This design was run with modified .lib files in place of the original ASAP7 PDK's. Gate delays, capacitances and power were changed (see the excerpt below), so these are not the results of the original ASAP7. The PDK's .lef, .gds and wire RC files are unchanged.

`src/rtl/sd_cmd_response_rx.sv`:
```
// SD CMD-line response receiver: waits for the card's start bit, shifts in a
// 48- or 136-bit frame, and reports CRC7, framing and timeout status.
module sd_cmd_response_rx #(
  parameter int unsigned TIMEOUT_CYCLES = 64
) (
  input  logic         clock,
  input  logic         reset,
  input  logic         start,
  input  logic         long_resp,
  input  logic         serial_in,
  output logic         pad_enable,
  output logic         pad_output_input,
  output logic [135:0] response,
  output logic         busy,
  output logic         done,
  output logic         crc_ok,
  output logic         frame_err,
  output logic         timeout
);

  localparam int unsigned TW = ($clog2(TIMEOUT_CYCLES + 1) > 8) ? $clog2(TIMEOUT_CYCLES + 1) : 8;
  localparam logic [TW-1:0] TO_LAST = TW'(TIMEOUT_CYCLES - 1);

  typedef enum logic [2:0] {
    IDLE,
    WARMUP,
    WAIT_START,
    RECEIVE,
    DONE
  } state_e;

  state_e         state_q;
  logic           long_q;
  logic [7:0]     bit_cnt_q;
  logic [TW-1:0]  to_cnt_q;
  logic [6:0]     crc_q;
  logic [135:0]   resp_q;
  logic           crc_ok_q;
  logic           frame_err_q;
  logic           timeout_q;
  logic           busy_q;
  logic           pad_en_q;
  logic           done_q;

  logic [135:0]   resp_d;
  logic [6:0]     crc_d;
  logic [7:0]     last_bit;
  logic           crc_en;
  logic           crc_ok_d;
  logic           frame_err_d;

  function automatic logic [6:0] crc7_step(input logic [6:0] c, input logic b);
    logic fb;
    fb = c[6] ^ b;
    return {c[5:3], c[2] ^ fb, c[1:0], fb};
  endfunction

  // bit_cnt_q is the index (from the first bit) of the bit arriving this cycle.
  always_comb begin
    resp_d      = {resp_q[134:0], serial_in};
    last_bit    = long_q ? 8'd135 : 8'd47;
    crc_en      = long_q ? ((bit_cnt_q >= 8'd8) && (bit_cnt_q <= 8'd127))
                         : (bit_cnt_q <= 8'd39);
    crc_d       = crc_en ? crc7_step(crc_q, serial_in) : crc_q;
    crc_ok_d    = (crc_q == resp_d[7:1]);
    frame_err_d = long_q ? (resp_d[134] | ~resp_d[0]) : (resp_d[46] | ~resp_d[0]);
  end

  // NOTE: the response register is reset along with the control state because
  // it is a visible output that must read zero after reset.
  always_ff @(posedge clock or posedge reset) begin
    if (reset) begin
      state_q     <= IDLE;
      long_q      <= 1'b0;
      bit_cnt_q   <= '0;
      to_cnt_q    <= '0;
      crc_q       <= '0;
      resp_q      <= '0;
      crc_ok_q    <= 1'b0;
      frame_err_q <= 1'b0;
      timeout_q   <= 1'b0;
      busy_q      <= 1'b0;
      pad_en_q    <= 1'b0;
      done_q      <= 1'b0;
    end else begin
      case (state_q)
        IDLE: begin
          done_q <= 1'b0;
          if (start) begin
            long_q      <= long_resp;
            bit_cnt_q   <= '0;
            to_cnt_q    <= '0;
            crc_q       <= '0;
            resp_q      <= '0;
            crc_ok_q    <= 1'b0;
            frame_err_q <= 1'b0;
            timeout_q   <= 1'b0;
            busy_q      <= 1'b1;
            pad_en_q    <= 1'b1;
            state_q     <= WARMUP;
          end
        end
        WARMUP: state_q <= WAIT_START;
        WAIT_START: begin
          // The start bit is zero, so shifting it into a zero CRC leaves it zero.
          if (!serial_in) begin
            resp_q    <= resp_d;
            bit_cnt_q <= 8'd1;
            state_q   <= RECEIVE;
          end else begin
            to_cnt_q <= to_cnt_q + 1'b1;
            if (to_cnt_q == TO_LAST) begin
              timeout_q <= 1'b1;
              pad_en_q  <= 1'b0;
              done_q    <= 1'b1;
              state_q   <= DONE;
            end
          end
        end
        RECEIVE: begin
          resp_q    <= resp_d;
          crc_q     <= crc_d;
          bit_cnt_q <= bit_cnt_q + 8'd1;
          if (bit_cnt_q == last_bit) begin
            crc_ok_q    <= crc_ok_d;
            frame_err_q <= frame_err_d;
            pad_en_q    <= 1'b0;
            done_q      <= 1'b1;
            state_q     <= DONE;
          end
        end
        DONE: begin
          done_q  <= 1'b0;
          busy_q  <= 1'b0;
          state_q <= IDLE;
        end
        default: state_q <= IDLE;
      endcase
    end
  end

  assign pad_enable       = pad_en_q;
  assign pad_output_input = 1'b0;
  assign response         = resp_q;
  assign busy             = busy_q;
  assign done             = done_q;
  assign crc_ok           = crc_ok_q;
  assign frame_err        = frame_err_q;
  assign timeout          = timeout_q;

endmodule

```
`config.mk`:
```
export PLATFORM = asap7
export DESIGN_NAME = sd_cmd_response_rx
export DESIGN_NICKNAME = d
export VERILOG_FILES = /design/src/rtl/sd_cmd_response_rx.sv
export SDC_FILE = /design/constraint.sdc
export NUM_CORES = 1
export LEC_CHECK = 0
export BUFFER_PORTS_ARGS = -buffer_cell BUFx4_ASAP7_75t_R
export CAP_MARGIN = 20
export CORE_MARGIN = 1
export CORE_UTILIZATION = 53
export CORNER = TC
export CTS_BUF_LIST = BUFx4_ASAP7_75t_R BUFx8_ASAP7_75t_R
export CTS_CLUSTER_SIZE = 20
export DETAILED_ROUTE_END_ITERATION = 8
export HOLD_SLACK_MARGIN = 8.0
export MAX_ROUTING_LAYER = M5
export PLACE_DENSITY = 0.79
export SLEW_MARGIN = 40
export SYNTH_ARGS = -nofsm -noshare
export SYNTH_HDL_FRONTEND = slang
export SYNTH_SLANG_ARGS = --single-unit
export TC_NLDM_LIB_FILES = /design/modified/asap7sc7p5t_AO_RVT_TT_nldm_211120.lib /design/modified/asap7sc7p5t_INVBUF_RVT_TT_nldm_220122.lib /design/modified/asap7sc7p5t_OA_RVT_TT_nldm_211120.lib /design/modified/asap7sc7p5t_SIMPLE_RVT_TT_nldm_211120.lib /design/modified/asap7sc7p5t_SEQ_RVT_TT_nldm_220123.lib
```
`constraint.sdc`:
```
# times in ps, capacitances in fF
create_clock -name clock -period 440 [get_ports clock]
set_input_delay 66 -clock clock [delete_from_list [all_inputs] [get_ports clock]]
set_output_delay 66 -clock clock [all_outputs]
set_load 1 [all_outputs]
```
`asap7_excerpts/config.mk`:
```
# Some lines of asap7/config.mk
# The design's config.mk overrides what is set with ?=.
export DONT_USE_CELLS          = *x1p*_ASAP7* *xp*_ASAP7*
export DONT_USE_CELLS          += SDF* ICG*
export IO_PLACER_H             ?= M4
export IO_PLACER_V             ?= M5
export PLACE_DENSITY ?= 0.60
export MIN_ROUTING_LAYER       ?= M2
export MIN_CLK_ROUTING_LAYER   ?= M4
export MAX_ROUTING_LAYER       ?= M7
```
`asap7_excerpts/tech.lef`:
```
# Some lines of asap7/lef/asap7_tech_1x_201209.lef
LAYER M1
  TYPE ROUTING ;
  DIRECTION VERTICAL ;
  PITCH 0.036 ;
  WIDTH 0.018 ;
END M1
LAYER M2
  TYPE ROUTING ;
  DIRECTION HORIZONTAL ;
  WIDTH 0.018 ;
  PITCH 0.045 0.036 ;
END M2
LAYER M3
  TYPE ROUTING ;
  DIRECTION VERTICAL ;
  PITCH 0.036 ;
  WIDTH 0.018 ;
END M3
LAYER M4
  TYPE ROUTING ;
  DIRECTION HORIZONTAL ;
  PITCH 0.048 ;
  WIDTH 0.024 ;
END M4
LAYER M5
  TYPE ROUTING ;
  DIRECTION VERTICAL ;
  PITCH 0.048 ;
  WIDTH 0.024 ;
END M5
LAYER M6
  TYPE ROUTING ;
  DIRECTION HORIZONTAL ;
  PITCH 0.064 ;
  WIDTH 0.032 ;
END M6
LAYER M7
  TYPE ROUTING ;
  DIRECTION VERTICAL ;
  PITCH 0.064 ;
  WIDTH 0.032 ;
  TYPE ROUTING ;
  DIRECTION VERTICAL ;
END M7
# Some lines of asap7/lef/asap7sc7p5t_28_R_1x_220121a.lef
SITE asap7sc7p5t
  CLASS CORE ;
  SIZE 0.054 BY 0.270 ;
END asap7sc7p5t
```
`asap7_excerpts/setRC.tcl`:
```
# Some lines of asap7/setRC.tcl
# Resistance in kohm and capacitance in fF, per um of wire. Final timing uses extracted values instead.
set_layer_rc -layer M2 -resistance 4.62311E-02 -capacitance 1.84542E-01
set_layer_rc -layer M3 -resistance 3.63251E-02 -capacitance 1.53955E-01
set_layer_rc -layer M4 -resistance 2.03083E-02 -capacitance 1.89434E-01
set_layer_rc -layer M5 -resistance 1.93005E-02 -capacitance 1.71593E-01
set_layer_rc -layer M6 -resistance 1.18619E-02 -capacitance 1.76146E-01
set_layer_rc -layer M7 -resistance 1.25311E-02 -capacitance 1.47030E-01
set_wire_rc -signal -resistance 3.23151E-02 -capacitance 1.73323E-01
set_wire_rc -clock -resistance 5.13971E-02 -capacitance 1.44549E-01
```
`asap7_excerpts/modified/cells.lib`:
```
/* Modified .lib (not the original ASAP7 values) */
/* An excerpt, not the whole library; the values are the modified ones that the flow read. Cells:
   for some kinds of gate, the type with the most total area after synthesis of run 1. It also
   covers part of the worst setup path after layout of run 1. Some of that path's arcs have their
   delay table, with only the index points near the path's slews and loads. Where several tables fit
   an arc's edges, the slowest sets its delay; tables that set no delay on this path are left out.
   The other tables are samples, cut to their first index points. Units and nominal conditions, the
   same in each file, are given once. Everything else is left out. */
/* /design/modified/asap7sc7p5t_AO_RVT_TT_nldm_211120.lib (modified) */
library (asap7sc7p5t_AO_RVT_TT_nldm_211120) {
  delay_model : table_lookup;
  capacitive_load_unit (1,ff);
  leakage_power_unit : "1pW";
  time_unit : "1ps";
  voltage_unit : "1V";
  nom_voltage : 0.7;
  lu_table_template (delay_template_7x7_x1) {
    variable_1 : input_net_transition;
    variable_2 : total_output_net_capacitance;
  }
  power_lut_template (power_template_7x7_x1) {
    variable_1 : input_transition_time;
    variable_2 : total_output_net_capacitance;
  }
  cell (AO32x1_ASAP7_75t_R) {
    area : 0.11664;
    leakage_power () {
      value : 122.516;
    }
    pin (Y) {
      direction : output;
      function : "(A1 * A2 * A3) + (B1 * B2)";
      max_capacitance : 46.08;
      timing () {
        related_pin : "B2";
        timing_sense : positive_unate;
        timing_type : combinational;
        when : "(A1 * A2 * !A3 * B1)";
        cell_rise (delay_template_7x7_x1) {
          index_1 ("40, 80, 160");
          index_2 ("0.72, 1.44");
          values ( \
            "26.4304, 29.9593", \
            "31.6985, 35.3559", \
            "39.1799, 43.0808" \
          );
        }
      }
      internal_power () {
        related_pin : "B2";
        when : "(!A1 * !A2 * !A3 * B1)";
        rise_power (power_template_7x7_x1) {
          index_1 ("5, 10");
          index_2 ("0.72, 1.44");
          values ( \
            "0.194165, 0.201208", \
            "0.189395, 0.196356" \
          );
        }
      }
    }
    pin (A1) {
      direction : input;
      capacitance : 0.351679;
    }
    pin (A2) {
      direction : input;
      capacitance : 0.29181;
    }
    pin (A3) {
      direction : input;
      capacitance : 0.325729;
    }
    pin (B1) {
      direction : input;
      capacitance : 0.310136;
    }
    pin (B2) {
      direction : input;
      capacitance : 0.280793;
    }
  }
  cell (AOI21x1_ASAP7_75t_R) {
    area : 0.11664;
    pin (Y) {
      direction : output;
      function : "(!A1 * !B) + (!A2 * !B)";
      max_capacitance : 23.04;
      timing () {
        related_pin : "A1";
        timing_sense : negative_unate;
        timing_type : combinational;
        cell_fall (delay_template_7x7_x1) {
          index_1 ("80, 160, 320");
          index_2 ("1.44, 2.88");
          values ( \
            "22.2169, 28.764", \
            "28.8693, 37.6953", \
            "37.2433, 49.2757" \
          );
        }
      }
    }
    pin (A1) {
      direction : input;
      capacitance : 0.778764;
    }
    pin (A2) {
      direction : input;
      capacitance : 0.674302;
    }
    pin (B) {
      direction : input;
      capacitance : 0.794059;
    }
  }
}
/* /design/modified/asap7sc7p5t_INVBUF_RVT_TT_nldm_220122.lib (modified) */
library (asap7sc7p5t_INVBUF_RVT_TT_nldm_211120) {
  lu_table_template (delay_template_7x7_x1) {
    variable_1 : input_net_transition;
    variable_2 : total_output_net_capacitance;
  }
  power_lut_template (power_template_7x7_x1) {
    variable_1 : input_transition_time;
    variable_2 : total_output_net_capacitance;
  }
  cell (BUFx2_ASAP7_75t_R) {
    area : 0.0729;
    leakage_power () {
      value : 130.969;
    }
    pin (Y) {
      direction : output;
      function : "A";
      max_capacitance : 92.16;
      internal_power () {
        related_pin : "A";
        rise_power (power_template_7x7_x1) {
          index_1 ("5, 10");
          index_2 ("1.44, 2.88");
          values ( \
            "0.231145, 0.242198", \
            "0.226297, 0.236433" \
          );
        }
      }
    }
    pin (A) {
      direction : input;
      capacitance : 0.577021;
    }
  }
  cell (BUFx3_ASAP7_75t_R) {
    area : 0.08748;
    pin (Y) {
      direction : output;
      function : "A";
      max_capacitance : 92.16;
      timing () {
        related_pin : "A";
        timing_sense : positive_unate;
        timing_type : combinational;
        cell_rise (delay_template_7x7_x1) {
          index_1 ("40, 80, 160");
          index_2 ("23.04, 46.08");
          values ( \
            "48.3535, 74.7984", \
            "54.6725, 81.1782", \
            "63.1734, 89.7727" \
          );
        }
      }
    }
    pin (A) {
      direction : input;
      capacitance : 0.679957;
    }
  }
  cell (INVx1_ASAP7_75t_R) {
    area : 0.04374;
    leakage_power () {
      value : 67.018;
    }
    pin (Y) {
      direction : output;
      function : "!A";
      max_capacitance : 46.08;
      timing () {
        related_pin : "A";
        timing_sense : negative_unate;
        timing_type : combinational;
        cell_rise (delay_template_7x7_x1) {
          index_1 ("5, 10, 20");
          index_2 ("0.72, 1.44");
          values ( \
            "7.18344, 10.2349", \
            "9.04733, 12.0805", \
            "12.0569, 15.8793" \
          );
        }
      }
    }
    pin (A) {
      direction : input;
      capacitance : 0.477345;
    }
  }
}
/* /design/modified/asap7sc7p5t_OA_RVT_TT_nldm_211120.lib (modified) */
library (asap7sc7p5t_OA_RVT_TT_nldm_211120) {
  lu_table_template (delay_template_7x7_x1) {
    variable_1 : input_net_transition;
    variable_2 : total_output_net_capacitance;
  }
  cell (OAI21x1_ASAP7_75t_R) {
    area : 0.11664;
    leakage_power () {
      value : 179.309;
    }
    pin (Y) {
      direction : output;
      function : "(!A1 * !A2) + (!B)";
      max_capacitance : 46.08;
      timing () {
        related_pin : "A1";
        timing_sense : negative_unate;
        timing_type : combinational;
        cell_rise (delay_template_7x7_x1) {
          index_1 ("20, 40");
          index_2 ("11.52, 23.04, 46.08");
          values ( \
            "42.8352, 76.2608, 142.94", \
            "47.8082, 81.1005, 147.859" \
          );
        }
      }
    }
    pin (A1) {
      direction : input;
      capacitance : 0.956664;
    }
    pin (A2) {
      direction : input;
      capacitance : 0.819147;
    }
    pin (B) {
      direction : input;
      capacitance : 1.07559;
    }
  }
}
/* /design/modified/asap7sc7p5t_SIMPLE_RVT_TT_nldm_211120.lib (modified) */
library (asap7sc7p5t_SIMPLE_RVT_TT_nldm_211120) {
  lu_table_template (delay_template_7x7_x1) {
    variable_1 : input_net_transition;
    variable_2 : total_output_net_capacitance;
  }
  cell (AND3x1_ASAP7_75t_R) {
    area : 0.08748;
    leakage_power () {
      value : 140.056;
    }
    pin (Y) {
      direction : output;
      function : "(A * B * C)";
      max_capacitance : 46.08;
      timing () {
        related_pin : "A";
        timing_sense : positive_unate;
        timing_type : combinational;
        cell_rise (delay_template_7x7_x1) {
          index_1 ("5, 10, 20");
          index_2 ("0.72, 1.44, 2.88");
          values ( \
            "14.6751, 17.2094, 21.5433", \
            "15.5433, 18.1092, 22.3934", \
            "17.4636, 19.9557, 24.2821" \
          );
        }
      }
    }
    pin (A) {
      direction : input;
      capacitance : 0.442316;
    }
    pin (B) {
      direction : input;
      capacitance : 0.414761;
    }
    pin (C) {
      direction : input;
      capacitance : 0.414217;
    }
  }
  cell (NAND2x1_ASAP7_75t_R) {
    area : 0.08748;
    leakage_power () {
      value : 143.24;
    }
    pin (Y) {
      direction : output;
      function : "(!A) + (!B)";
      max_capacitance : 46.08;
      timing () {
        related_pin : "A";
        timing_sense : negative_unate;
        timing_type : combinational;
        cell_rise (delay_template_7x7_x1) {
          index_1 ("5, 10, 20");
          index_2 ("0.72, 1.44");
          values ( \
            "8.30168, 10.673", \
            "9.674, 12.1232", \
            "12.6006, 15.0036" \
          );
        }
      }
    }
    pin (A) {
      direction : input;
      capacitance : 0.712932;
    }
    pin (B) {
      direction : input;
      capacitance : 0.713038;
    }
  }
  cell (NOR2x1_ASAP7_75t_R) {
    area : 0.08748;
    leakage_power () {
      value : 105.04;
    }
    pin (Y) {
      direction : output;
      function : "(!A * !B)";
      max_capacitance : 46.08;
      timing () {
        related_pin : "A";
        timing_sense : negative_unate;
        timing_type : combinational;
        cell_rise (delay_template_7x7_x1) {
          index_1 ("5, 10, 20");
          index_2 ("0.72, 1.44");
          values ( \
            "7.02708, 9.15136", \
            "8.16553, 10.3066", \
            "9.97305, 12.3555" \
          );
        }
      }
    }
    pin (A) {
      direction : input;
      capacitance : 1.00136;
    }
    pin (B) {
      direction : input;
      capacitance : 1.01718;
    }
  }
  cell (OR3x1_ASAP7_75t_R) {
    area : 0.08748;
    leakage_power () {
      value : 79.0292;
    }
    pin (Y) {
      direction : output;
      function : "(A) + (B) + (C)";
      max_capacitance : 46.08;
      timing () {
        related_pin : "A";
        timing_sense : positive_unate;
        timing_type : combinational;
        cell_rise (delay_template_7x7_x1) {
          index_1 ("5, 10");
          index_2 ("0.72, 1.44");
          values ( \
            "10.6438, 13.092", \
            "11.9843, 14.4279" \
          );
        }
      }
    }
    pin (A) {
      direction : input;
      capacitance : 0.514613;
    }
    pin (B) {
      direction : input;
      capacitance : 0.481164;
    }
    pin (C) {
      direction : input;
      capacitance : 0.481413;
    }
  }
  cell (TIEHIx1_ASAP7_75t_R) {
    area : 0.04374;
    leakage_power () {
      value : 0.745308;
    }
    pin (H) {
      direction : output;
      function : "1";
    }
  }
  cell (XOR2x2_ASAP7_75t_R) {
    area : 0.16038;
    leakage_power () {
      value : 399.623;
    }
    pin (Y) {
      direction : output;
      function : "(A * !B) + (!A * B)";
      max_capacitance : 92.16;
      timing () {
        related_pin : "A";
        timing_sense : positive_unate;
        timing_type : combinational;
        when : "!B";
        cell_rise (delay_template_7x7_x1) {
          index_1 ("5, 10, 20");
          index_2 ("1.44, 2.88, 5.76");
          values ( \
            "22.6214, 26.4579, 33.033", \
            "23.806, 27.6399, 34.2149", \
            "26.0026, 29.8185, 36.3706" \
          );
        }
      }
    }
    pin (A) {
      direction : input;
      capacitance : 0.745878;
    }
    pin (B) {
      direction : input;
      capacitance : 0.787345;
    }
  }
}
/* /design/modified/asap7sc7p5t_SEQ_RVT_TT_nldm_220123.lib (modified) */
library (asap7sc7p5t_SEQ_RVT_TT_nldm_220123) {
  lu_table_template (delay_template_7x7) {
    variable_1 : input_net_transition;
    variable_2 : total_output_net_capacitance;
  }
  power_lut_template (passive_power_template_7x1) {
    variable_1 : input_transition_time;
  }
  cell (DFFASRHQNx1_ASAP7_75t_R) {
    area : 0.37908;
    leakage_power () {
      value : 476.116;
    }
    pin (QN) {
      direction : output;
      function : "IQN";
      max_capacitance : 46.08;
      timing () {
        related_pin : "CLK";
        timing_sense : non_unate;
        timing_type : rising_edge;
        cell_rise (delay_template_7x7) {
          index_1 ("10, 20, 40");
          index_2 ("2.88, 5.76, 11.52");
          values ( \
            "74.0707, 89.7306, 116.68", \
            "77.8042, 93.4587, 120.431", \
            "83.9915, 99.6504, 126.596" \
          );
        }
      }
    }
    pin (CLK) {
      direction : input;
      capacitance : 0.379577;
      internal_power () {
        when : "(!D * !RESETN * !SETN * !QN)";
        rise_power (passive_power_template_7x1) {
          index_1 ("5, 10, 20");
          values ( \
            "0.491306, 0.485959, 0.47698" \
          );
        }
      }
    }
    pin (D) {
      direction : input;
      capacitance : 0.460577;
    }
    pin (RESETN) {
      direction : input;
      capacitance : 0.606628;
    }
    pin (SETN) {
      direction : input;
      capacitance : 0.885149;
    }
    ff (IQN,IQNN) {
      clear : "!SETN";
      clocked_on : "CLK";
      next_state : "!D";
      preset : "!RESETN";
    }
  }
}
```
Results with the modified .lib:
== Word level (Yosys, flattened, before mapping) ==
Cells that the tools add are included.
Storage, ports and cells
  ROM bits: 0
  memories: 0
  bits in writable memories: 0
  latch bits: 0
  bits of input ports: 5
  register bits after elaboration: 169
  logic and storage cells: 89
Cells by class
  equality and inequality tests: 14
  mux-type cells: 35
  reductions and logical operators: 18
  $add $sub $neg: 2
  magnitude comparators: 3
  bitwise operators: 5
  div/mod/pow operators: 0
  $mul: 0
  shifts and indexed selects: 0
Operators by type and width (count)
  136-bit case mux with 3 select lines: 1
  136-bit 2-to-1 mux: 2
  8-bit 2-to-1 mux: 4
  8-bit case mux with 3 select lines: 1
  8-bit by 1-bit adder with 8-bit output, second input constant: 2
  8-bit case mux with 2 select lines: 1
  3-bit AND reduction: 5
  7-bit 2-to-1 mux: 2
  7-bit case mux with 2 select lines: 1
  1-bit 2-to-1 mux: 12
  3-bit 2-to-1 mux: 4
  2-bit inequality test, second input constant: 6
  3-bit case mux with 4 select lines: 1
  8-bit by 6-bit == test with 1-bit output, second input constant: 1
  8-bit == test: 1
  8-bit by 4-bit greater-or-equal comparator with 1-bit output, second input constant: 1
  8-bit by 6-bit less-or-equal comparator with 1-bit output, second input constant: 1
  8-bit by 7-bit less-or-equal comparator with 1-bit output, second input constant: 1
  1-bit case mux with 2 select lines: 4
  4-bit AND reduction: 2
  7-bit == test: 1
  3-bit by 2-bit == test with 1-bit output, second input constant: 2
  1-bit case mux with 3 select lines: 2
  2-bit nonzero test: 3
  12 further kinds: 16

== Longest topological paths before layout ==
Gate-level depths: netlist of run 1.
  depth after elaboration: 5
  gate-level depth with buffers: 7
  gate-level depth less buffers: 5

== Least setup slack after synthesis of run 1 ==
No wires, ideal clock.
  path type: reg2reg
  from: register state_q[1]
  to: register bit_cnt_q[7]
  path buffers: 1
  path slack: 203.1 ps
  cell stages (with the launch flop): 7
  setup time: 20.1 ps
  arrival time: 216.9 ps
  data required time: 419.9 ps
  cells stage by stage: DFFASRHQNx1 AND3x2 OAI21x1 OR5x1 OAI21x1 AND3x2 BUFx6f
On the way
  cells in the longest elaborated chain, start to end: 3
RTL lines
  from (decl): line 32  | state_e state_q;
  from (signal assigned): line 73  | state_q <= IDLE;
  from (signal assigned): line 100  | state_q <= WARMUP;
  from (signal assigned): line 103  | WARMUP: state_q <= WAIT_START;
  3-bit by 2-bit == test with 1-bit output / 3-bit logical NOT (equally long branches): line 86  | case (state_q)
  2-bit inequality test (no source line) / 3-bit nonzero test (equally long branches)
  3-bit AND reduction (no source line)
  to (signal assigned): line 123  | bit_cnt_q <= bit_cnt_q + 8'd1;
  to (decl): line 34  | logic [7:0] bit_cnt_q;
Several ways; a longest one is shown, not always the timed one.
A chain may end at the register's enable or synchronous reset.

== Worst setup path in the final report of run 1 ==
  from: register state_q[0]
  to: register resp_q[101] (netlist: response[101])
On the way
  cells in the longest elaborated chain, start to end: 3
RTL lines
  3-bit by 2-bit == test with 1-bit output / 3-bit logical NOT (equally long branches): line 86
  2-bit inequality test (no source line) / 3-bit nonzero test (equally long branches)
  3-bit AND reduction (no source line)
  to (signal assigned): line 107  | resp_q <= resp_d;
  to (signal assigned): line 121  | resp_q <= resp_d;
  to (decl): line 37  | logic [135:0] resp_q;
Several ways; a longest one is shown, not always the timed one.

== Cells and area after synthesis of run 1, for the excerpt's cell types ==
Cells by type
  DFFASRHQNx1: count 169, total area 64.065 um2
  AO32x1: count 136, total area 15.863 um2
  BUFx2: count 190, total area 13.851 um2
  INVx1: count 149, total area 6.517 um2
  OAI21x1: count 17, total area 1.983 um2
  XOR2x2: count 11, total area 1.764 um2
  OR3x1: count 17, total area 1.487 um2
  AND3x1: count 10, total area 0.875 um2
  AOI21x1: count 7, total area 0.816 um2
  NAND2x1: count 9, total area 0.787 um2
  NOR2x1: count 6, total area 0.525 um2
  BUFx3: count 3, total area 0.262 um2
  TIEHIx1: count 1, total area 0.044 um2
  types not in the excerpt (19): count 49, total area 5.380 um2
  all cells: count 774, total area 114.220 um2

== Slew, load and delay along the final worst setup path of run 1 ==
Loads are pin plus wire capacitance. Wire resistance can move a delay away from a plain table lookup.
Launch
  path type: reg2reg
  launch clock arrival: 66.9 ps
Arc by arc
  DFFASRHQNx1: pins CLK -> QN, edges rise -> rise, wire delay to the input 0.0 ps, slew at the input 14.0 ps, fanout 11, output load 7.16 fF, arc delay 97.6 ps
  AOI21x1: pins A1 -> Y, edges rise -> fall, wire delay to the input 0.4 ps, slew at the input 85.6 ps, fanout 2, output load 1.62 fF, arc delay 23.5 ps
  OAI21x1: pins A1 -> Y, edges fall -> rise, wire delay to the input 0.1 ps, slew at the input 26.7 ps, fanout 35, output load 17.41 fF, arc delay 59.4 ps
  BUFx3: pins A -> Y, edges rise -> rise, wire delay to the input 3.1 ps, slew at the input 124.2 ps, fanout 61, output load 28.56 fF, arc delay 52.6 ps
  AO32x1: pins B2 -> Y, edges rise -> rise, wire delay to the input 23.9 ps, slew at the input 111.4 ps, fanout 1, output load 0.73 fF, arc delay 34.7 ps
End of the path
  arrival time: 362.1 ps
  data required time: 485.6 ps
  path slack: 123.5 ps

Results with the modified .lib:
==> impl_metrics.yaml, run 1 <==
outcome:
  outcome: "finished, final reports clean"
global_routing:
  grt_usage_pct: 12.0
  grt_pass1_wl_um: 3380
  grt_max_degree: 107
  grt_pass1_vias: 6782
  grt_overflow: 0
yosys:
  synth_seq_cells: 169
  synth_cells: 774
  syn_avg_cell_area_um2: 0.148
  synth_seq_area_share_pct: 56.1
  yosysUniqueCellTypes: 32
  ys_warn_count: 1
  syn_area_um2: 114
  synth_top_area_cell: "DFFASRHQNx1"
  synth_top_area_share_pct: 56.1
  synth_area_leaders: "DFFASRHQNx1 (56%), AO32x1 (14%), BUFx2 (12%), INVx1 (5.7%), OAI21x1 (1.7%)"
sta:
  finalHoldViolations: 0
  fin_skew_ps: 4.58
  worst_pin_slew_ps: 162
  slew_headroom_pct: 49.5
  drv_slew: 0
  setup_ws_ps: 124
  fin_setup_tns_ps: 0
  setup_violations: 0
  grt_setup_unrepaired: "false"
  period_minus_slack_ps: 316
  fin_crit_sh_pct: 71.9
  fmax_ghz: 3.16
layout:
  layout_common_cells: "DFFASRHQNx1 (169), TIEHIx1 (169), INVx1 (149)"
  area_growth_pct: 14.7
  fillers: 1141
  final_layout_size_suffix_gt1_share_pct: 23.9
  final_nets: 926
  fin_area_um2: 131
  num_antenna_cells: 0
drt:
  wl_um: 2100
  drt_first_pass_iters: 7
  drt_iter0_drc: 369
  route.m3.wl_um: 1070
  num_vias: 7370
  routed_via_density: 7.08
  wl_m4_um: 207
  m2_length_um: 746
  avgRoutedWirePerCell_um: 2.02
  drtAntennaViolNets: 0
  drcViolationCount: 0
cts:
  cts_tree: "done"
  cts_setup_buffers: 0
  numCtsBuffers: 17
  worstSkewPairLatency_ps: 68
  cts_htree_levels: 4
  path_clk_slew_ps: 15
  ctsResizeCount: 0
  cts_sinks: 169
  hold_buffers: 0
  cts-root-buf: "BUFx4"
  clock_path_buffers: 2
setup_path:
  path_class: "reg -> reg"
  crit_chain: "AOI21x1, OAI21x1, BUFx3, AO32x1"
  worst_path_max_delay_cell: "DFFASRHQNx1"
  cp_max_fo: 61
  arrival_ps: 362
  r2r_cells: 4
  crit_cells: 4
  critPathLaunchType: "register"
  crit_buf_inv: 1
  required_ps: 486
  cp_top_family: "compound AO/OA/AOI/OAI gates"
  endpoint_kind: "register"
  crit_path_max_incr_delay_ps: 98
power_and_ir_drop:
  power.density_nw_per_um2: 11400
  cellLeakagePower_nw: 120
  ir_drop_mv: 4.42
  power_mw: 1.49
flow_run:
  drv_cap: 0
floorplan:
  core_um2: 213
  start_util_pct: 53.5
  dieHeight_um: 16.7
  dieArea_um2: 278
  std_cell_rows: 54
  boundaryPins: 148
  die-width_um: 16.7
placement:
  pre_cts_ws_ps: 141
  place_area_um2: 126
  place_congestion: 0.578
  dp_hpwl_um: 1400
  io_buffers: 146
min_path:
  hp-class: "in -> async"
final timing paths:
kind / to / from / slack, ps
max in group asynchronous: response[24]$_DFFE_PP0P_ / reset / 329
min in group clock: frame_err$_DFFE_PP0P_ / serial_in / 28
min: response[55]$_DFFE_PP0P_ / reset / 14
max: response[101]$_DFFE_PP0P_ / state_q[0]$_DFFE_PP0P_ / 124
min reg2reg: pad_enable$_DFFE_PP0P_ / pad_enable$_DFFE_PP0P_ / 59
max reg2reg: response[101]$_DFFE_PP0P_ / state_q[0]$_DFFE_PP0P_ / 124
sequential cells by signal (all words and copies together), names as in the netlist, 3 cells and up:
name and cells:
state_q 3, bit_cnt_q 8, crc_q 7, response 136, to_cnt_q 8
worst reg2reg max path: stages, from the launching register on:
cell         delay (ps)
DFFASRHQNx1          98
AOI21x1              24
OAI21x1              59
BUFx3                56
AO32x1               59
metal layers:
| metal | part of all wire [%] | vias up | global-route usage (%) |
|---|---|---|---|
| M1 | - | 2620 | - |
| M2 | 36 | 4139 | 21.0 |
| M3 | 51 | 510 | 18.5 |
| M4 | 9.9 | 101 | 3.10 |
| M5 | 3.5 | 0 | 2.83 |
| M6 | 0 | 0 | - |
| M7 | 0 | - | - |
synthesized netlist by cell type:
master and n:
OA22x2 1, XOR2x2 11, AND4x1 1, TIEHIx1 1, DFFASRHQNx1 169, OR2x2 2
OAI21x1 17, NOR3x1 1, BUFx2 190, INVx1 149, OAI22x1 2, OR4x1 4
OA21x2 6, AND2x2 7, AND3x1 10, OA211x2 3, OR5x1 3, AO21x1 7
BUFx3 3, AND3x2 2, BUFx6f 3, AOI21x1 7, TIELOx1 1, INVx2 1
AO32x1 136, AO22x1 1, XNOR2x2 2, NAND2x1 9, AOI22x1 1, NOR2x1 6
OR3x1 17, OA31x2 1
stage by stage:
step | utilization, % | std cells | hold WS (ps)
global route | 61.4 | 1041 | 8.76
finish | 61.4 | 1041 | 13.9
floorplan | - | 942 | 54.8
CTS | 61.1 | 1038 | 25.0
global placement | 59.0 | 1007 | 58.6
detailed placement | 59.0 | 1007 | 59.0
cells by family (layout without fill, tap and decap cells):
kind of cell,Yosys count,after routing,share of synthesized area [%]
and+or+nand+nor,62,62,4.98
other,2,170,0.0766
AOI/OAI and AO/OA,182,182,18.5
buffers and inverters,346,337,18.5
xor gates and xnor gates,13,13,1.83
DFF,169,169,56.1
report_power, final:
group          internal [mW]  switching [mW]  total (mW)  leakage, nW
logic                  0.220           0.240       0.460         74.6
registers              0.645          0.0359       0.680         39.9
clock network          0.207           0.145       0.352         5.60
total                   1.07           0.421        1.49          120
layout make-up:
| cell class | count | area [um^2] | share of cell area, % |
|---|---|---|---|
| sequential | 169 | 64.1 | 48.9 |
| multi-input combinational | 257 | 28.9 | 22.1 |
| timing repair buffer | 156 | 16.4 | 12.5 |
| tie | 170 | 7.44 | 5.68 |
| inverter | 150 | 6.62 | 5.05 |
| clock buffer | 19 | 3.25 | 2.48 |
| tap | 108 | 3.15 | 2.40 |
| clock inverter | 12 | 1.15 | 0.879 |
(Power assumes the default switching activity.)
==> run 2, diff against run 1 <==
--- a/config.mk
+++ b/config.mk
@@ -8,14 +8,14 @@
 export BUFFER_PORTS_ARGS = -buffer_cell BUFx4_ASAP7_75t_R
 export CAP_MARGIN = 20
 export CORE_MARGIN = 1
-export CORE_UTILIZATION = 53
+export CORE_UTILIZATION = 55
 export CORNER = TC
 export CTS_BUF_LIST = BUFx4_ASAP7_75t_R BUFx8_ASAP7_75t_R
 export CTS_CLUSTER_SIZE = 20
 export DETAILED_ROUTE_END_ITERATION = 8
 export HOLD_SLACK_MARGIN = 8.0
 export MAX_ROUTING_LAYER = M5
-export PLACE_DENSITY = 0.79
+export PLACE_DENSITY = 0.78
 export SLEW_MARGIN = 40
 export SYNTH_ARGS = -nofsm -noshare
 export SYNTH_HDL_FRONTEND = slang
==> constraint.sdc (replaced) <==
# times in ps, capacitances in fF
create_clock -name clock -period 320 [get_ports clock]
set_input_delay 48 -clock clock [delete_from_list [all_inputs] [get_ports clock]]
set_output_delay 48 -clock clock [all_outputs]
set_load 1 [all_outputs]
Results with the modified .lib:
==> run 2 against run 1 <==
Compared with the run above: sequential power up 37%; final area grew 0.25%; clock skew hardly changed; via count down 0.28%; wire length decreased by 1.4%; die area shrank 3.2%; combinational power rose by 47%; first-iteration DRC count fell by 26%; maximum frequency about the same; flip-flop and latch count is the same; largest power group unchanged.
==> impl_metrics.yaml, run 2 (synthesized netlist as in run 1, its figures left out) <==
cts:
  cts-root-buf: "BUFx4"
  worstSkewPairLatency_ps: 68
  cts_htree_levels: 4
  clock_path_buffers: 2
  numCtsBuffers: 17
  ctsResizeCount: 0
  path_clk_slew_ps: 15
  cts_tree: "done"
  cts_sinks: 169
layout:
  layout_common_cells: "DFFASRHQNx1 (169), TIEHIx1 (169), INVx1 (149)"
  largest_register_ffs: 136
  num_antenna_cells: 0
  area_growth_pct: 15.0
  final_cells: 1043
  fin_util_pct: 63.9
  final_nets: 930
  fin_area_um2: 131
  final_layout_size_suffix_gt1_share_pct: 24.2
floorplan:
  start_util_pct: 55.6
  core_um2: 206
  std_cell_rows: 53
  dieArea_um2: 269
  die-width_um: 16.4
  dieHeight_um: 16.4
  boundaryPins: 148
sta:
  fin_crit_sh_pct: 98.9
  fin_setup_tns_ps: 0
  setup_violations: 0
  fin_skew_ps: 4.56
  worst_pin_slew_ps: 192
  hold_ws_ps: 13.3
  slew_headroom_pct: 40.0
  finalHoldViolations: 0
  setup_ws_ps: 3.67
  period_minus_slack_ps: 316
  fmax_ghz: 3.16
  drv_slew: 0
  grt_setup_unrepaired: "false"
drt:
  m2_length_um: 746
  wl_um: 2070
  drtAntennaViolNets: 0
  routed_via_density: 7.05
  route.m3.wl_um: 1010
  drcViolationCount: 0
  wl_m4_um: 227
  drt_first_pass_iters: 4
  num_vias: 7349
  avgRoutedWirePerCell_um: 1.98
  drt_iter0_drc: 274
placement:
  dpl.cell_count: 1007
  place_area_um2: 126
  pre_cts_ws_ps: 60.5
  dp_hpwl_um: 1360
  io_buffers: 146
  place_congestion: 0.600
power_and_ir_drop:
  power_mw: 2.08
  cellLeakagePower_nw: 121
  power.density_nw_per_um2: 15800
  ir_drop_mv: 7.93
flow_run:
  drv_cap: 0
outcome:
  outcome: "finished, final reports clean"
setup_path:
  cp_max_fo: 130
  crit_path_max_incr_delay_ps: 82
  ff2ff_setup_slack_ps: 4
  critPathLaunchType: "register"
  crit_buf_inv: 3
  critPathLaunch: "state_q[2]$_DFFE_PP0P_"
  r2r_start: "state_q[2]$_DFFE_PP0P_"
  r2r_end: "response[92]$_DFFE_PP0P_"
  cp_top_family: "flip-flops"
  path_class: "reg -> reg"
  worst_path_max_delay_cell: "DFFASRHQNx1"
  arrival_ps: 376
  endpoint_kind: "register"
  crit_chain: "INVx2, OR3x1, BUFx10, BUFx24, AO32x1"
  required_ps: 380
  r2r_cells: 5
global_routing:
  grt_pass1_wl_um: 3300
  grt_overflow: 0
  grt_max_degree: 137
  grt_pass1_vias: 6647
  grt_usage_pct: 12.3
min_path:
  min_to: "long_q$_DFFE_PP0P_"
  hp-class: "in -> reg"
  worstHoldStart: "long_resp"
  hold_path_depth: 3
-- run 2: changes by cell type in the layout (fill, tap and decap cells not counted) --
| cell | before | now |
|---|---|---|
| INVx6 | 1 | 0 |
| BUFx10 | 1 | 2 |
| BUFx24 | 0 | 1 |
| BUFx8 | 18 | 17 |
| INVx2 | 5 | 4 |
| BUFx6f | 1 | 4 |
| INVx3 | 2 | 5 |
| BUFx2 | 1 | 2 |
| BUFx16f | 2 | 0 |
-- run 2: area by class of cell --
cell class,instances,area (um^2)
inverter,150,6.62
fill,1103,74.2
multi-input combinational,257,28.9
clock buffer,18,3.08
tap,106,3.09
tie,170,7.44
clock inverter,13,1.20
timing repair buffer,160,16.9
sequential,169,64.1
-- run 2: per-layer routing --
metal | global-route usage (%) | up-vias | share of wire, %
M1 | - | 2628 | -
M2 | 22.5 | 4116 | 36
M3 | 17.8 | 501 | 49
M4 | 3.59 | 104 | 11
M5 | 2.97 | 0 | 4.1
M6 | - | 0 | 0
M7 | - | - | 0
-- run 2: how the worst max path moves through the flow --
stage / end / slack (ps) / cells after the start
floorplan: bit_cnt_q[7]$_DFFE_PP0P_ / 83 / 6
global placement: response[111]$_DFFE_PP0P_ / 69 / 4
detailed placement: response[113]$_DFFE_PP0P_ / 60 / 4
CTS: response[120]$_DFFE_PP0P_ / 59 / 4
global route: response[5]$_DFFE_PP0P_ / 6 / 5
finish: response[92]$_DFFE_PP0P_ / 4 / 5
-- run 2: where the power goes --
part           leakage, nW  switching (mW)  total (mW)  internal, mW
Combinational         75.8           0.338       0.677         0.339
Clock                 5.40           0.197       0.469         0.272
Sequential            39.9          0.0440       0.930         0.886
Total                  121           0.579        2.08          1.50
-- run 2: worst reg2reg max path: cells and delay by family (launching register included) --
family          cells  stage delay, ps
compound gates      1             115
buf+inv             3              75
flops               1              82
simple gates        1              37
-- run 2: what timing repair did --
action	in CTS	in global routing
setup buffers	0	2
endpoints found under the setup margin	0	2
hold buffers	2	0
endpoints found under the hold margin	49	0
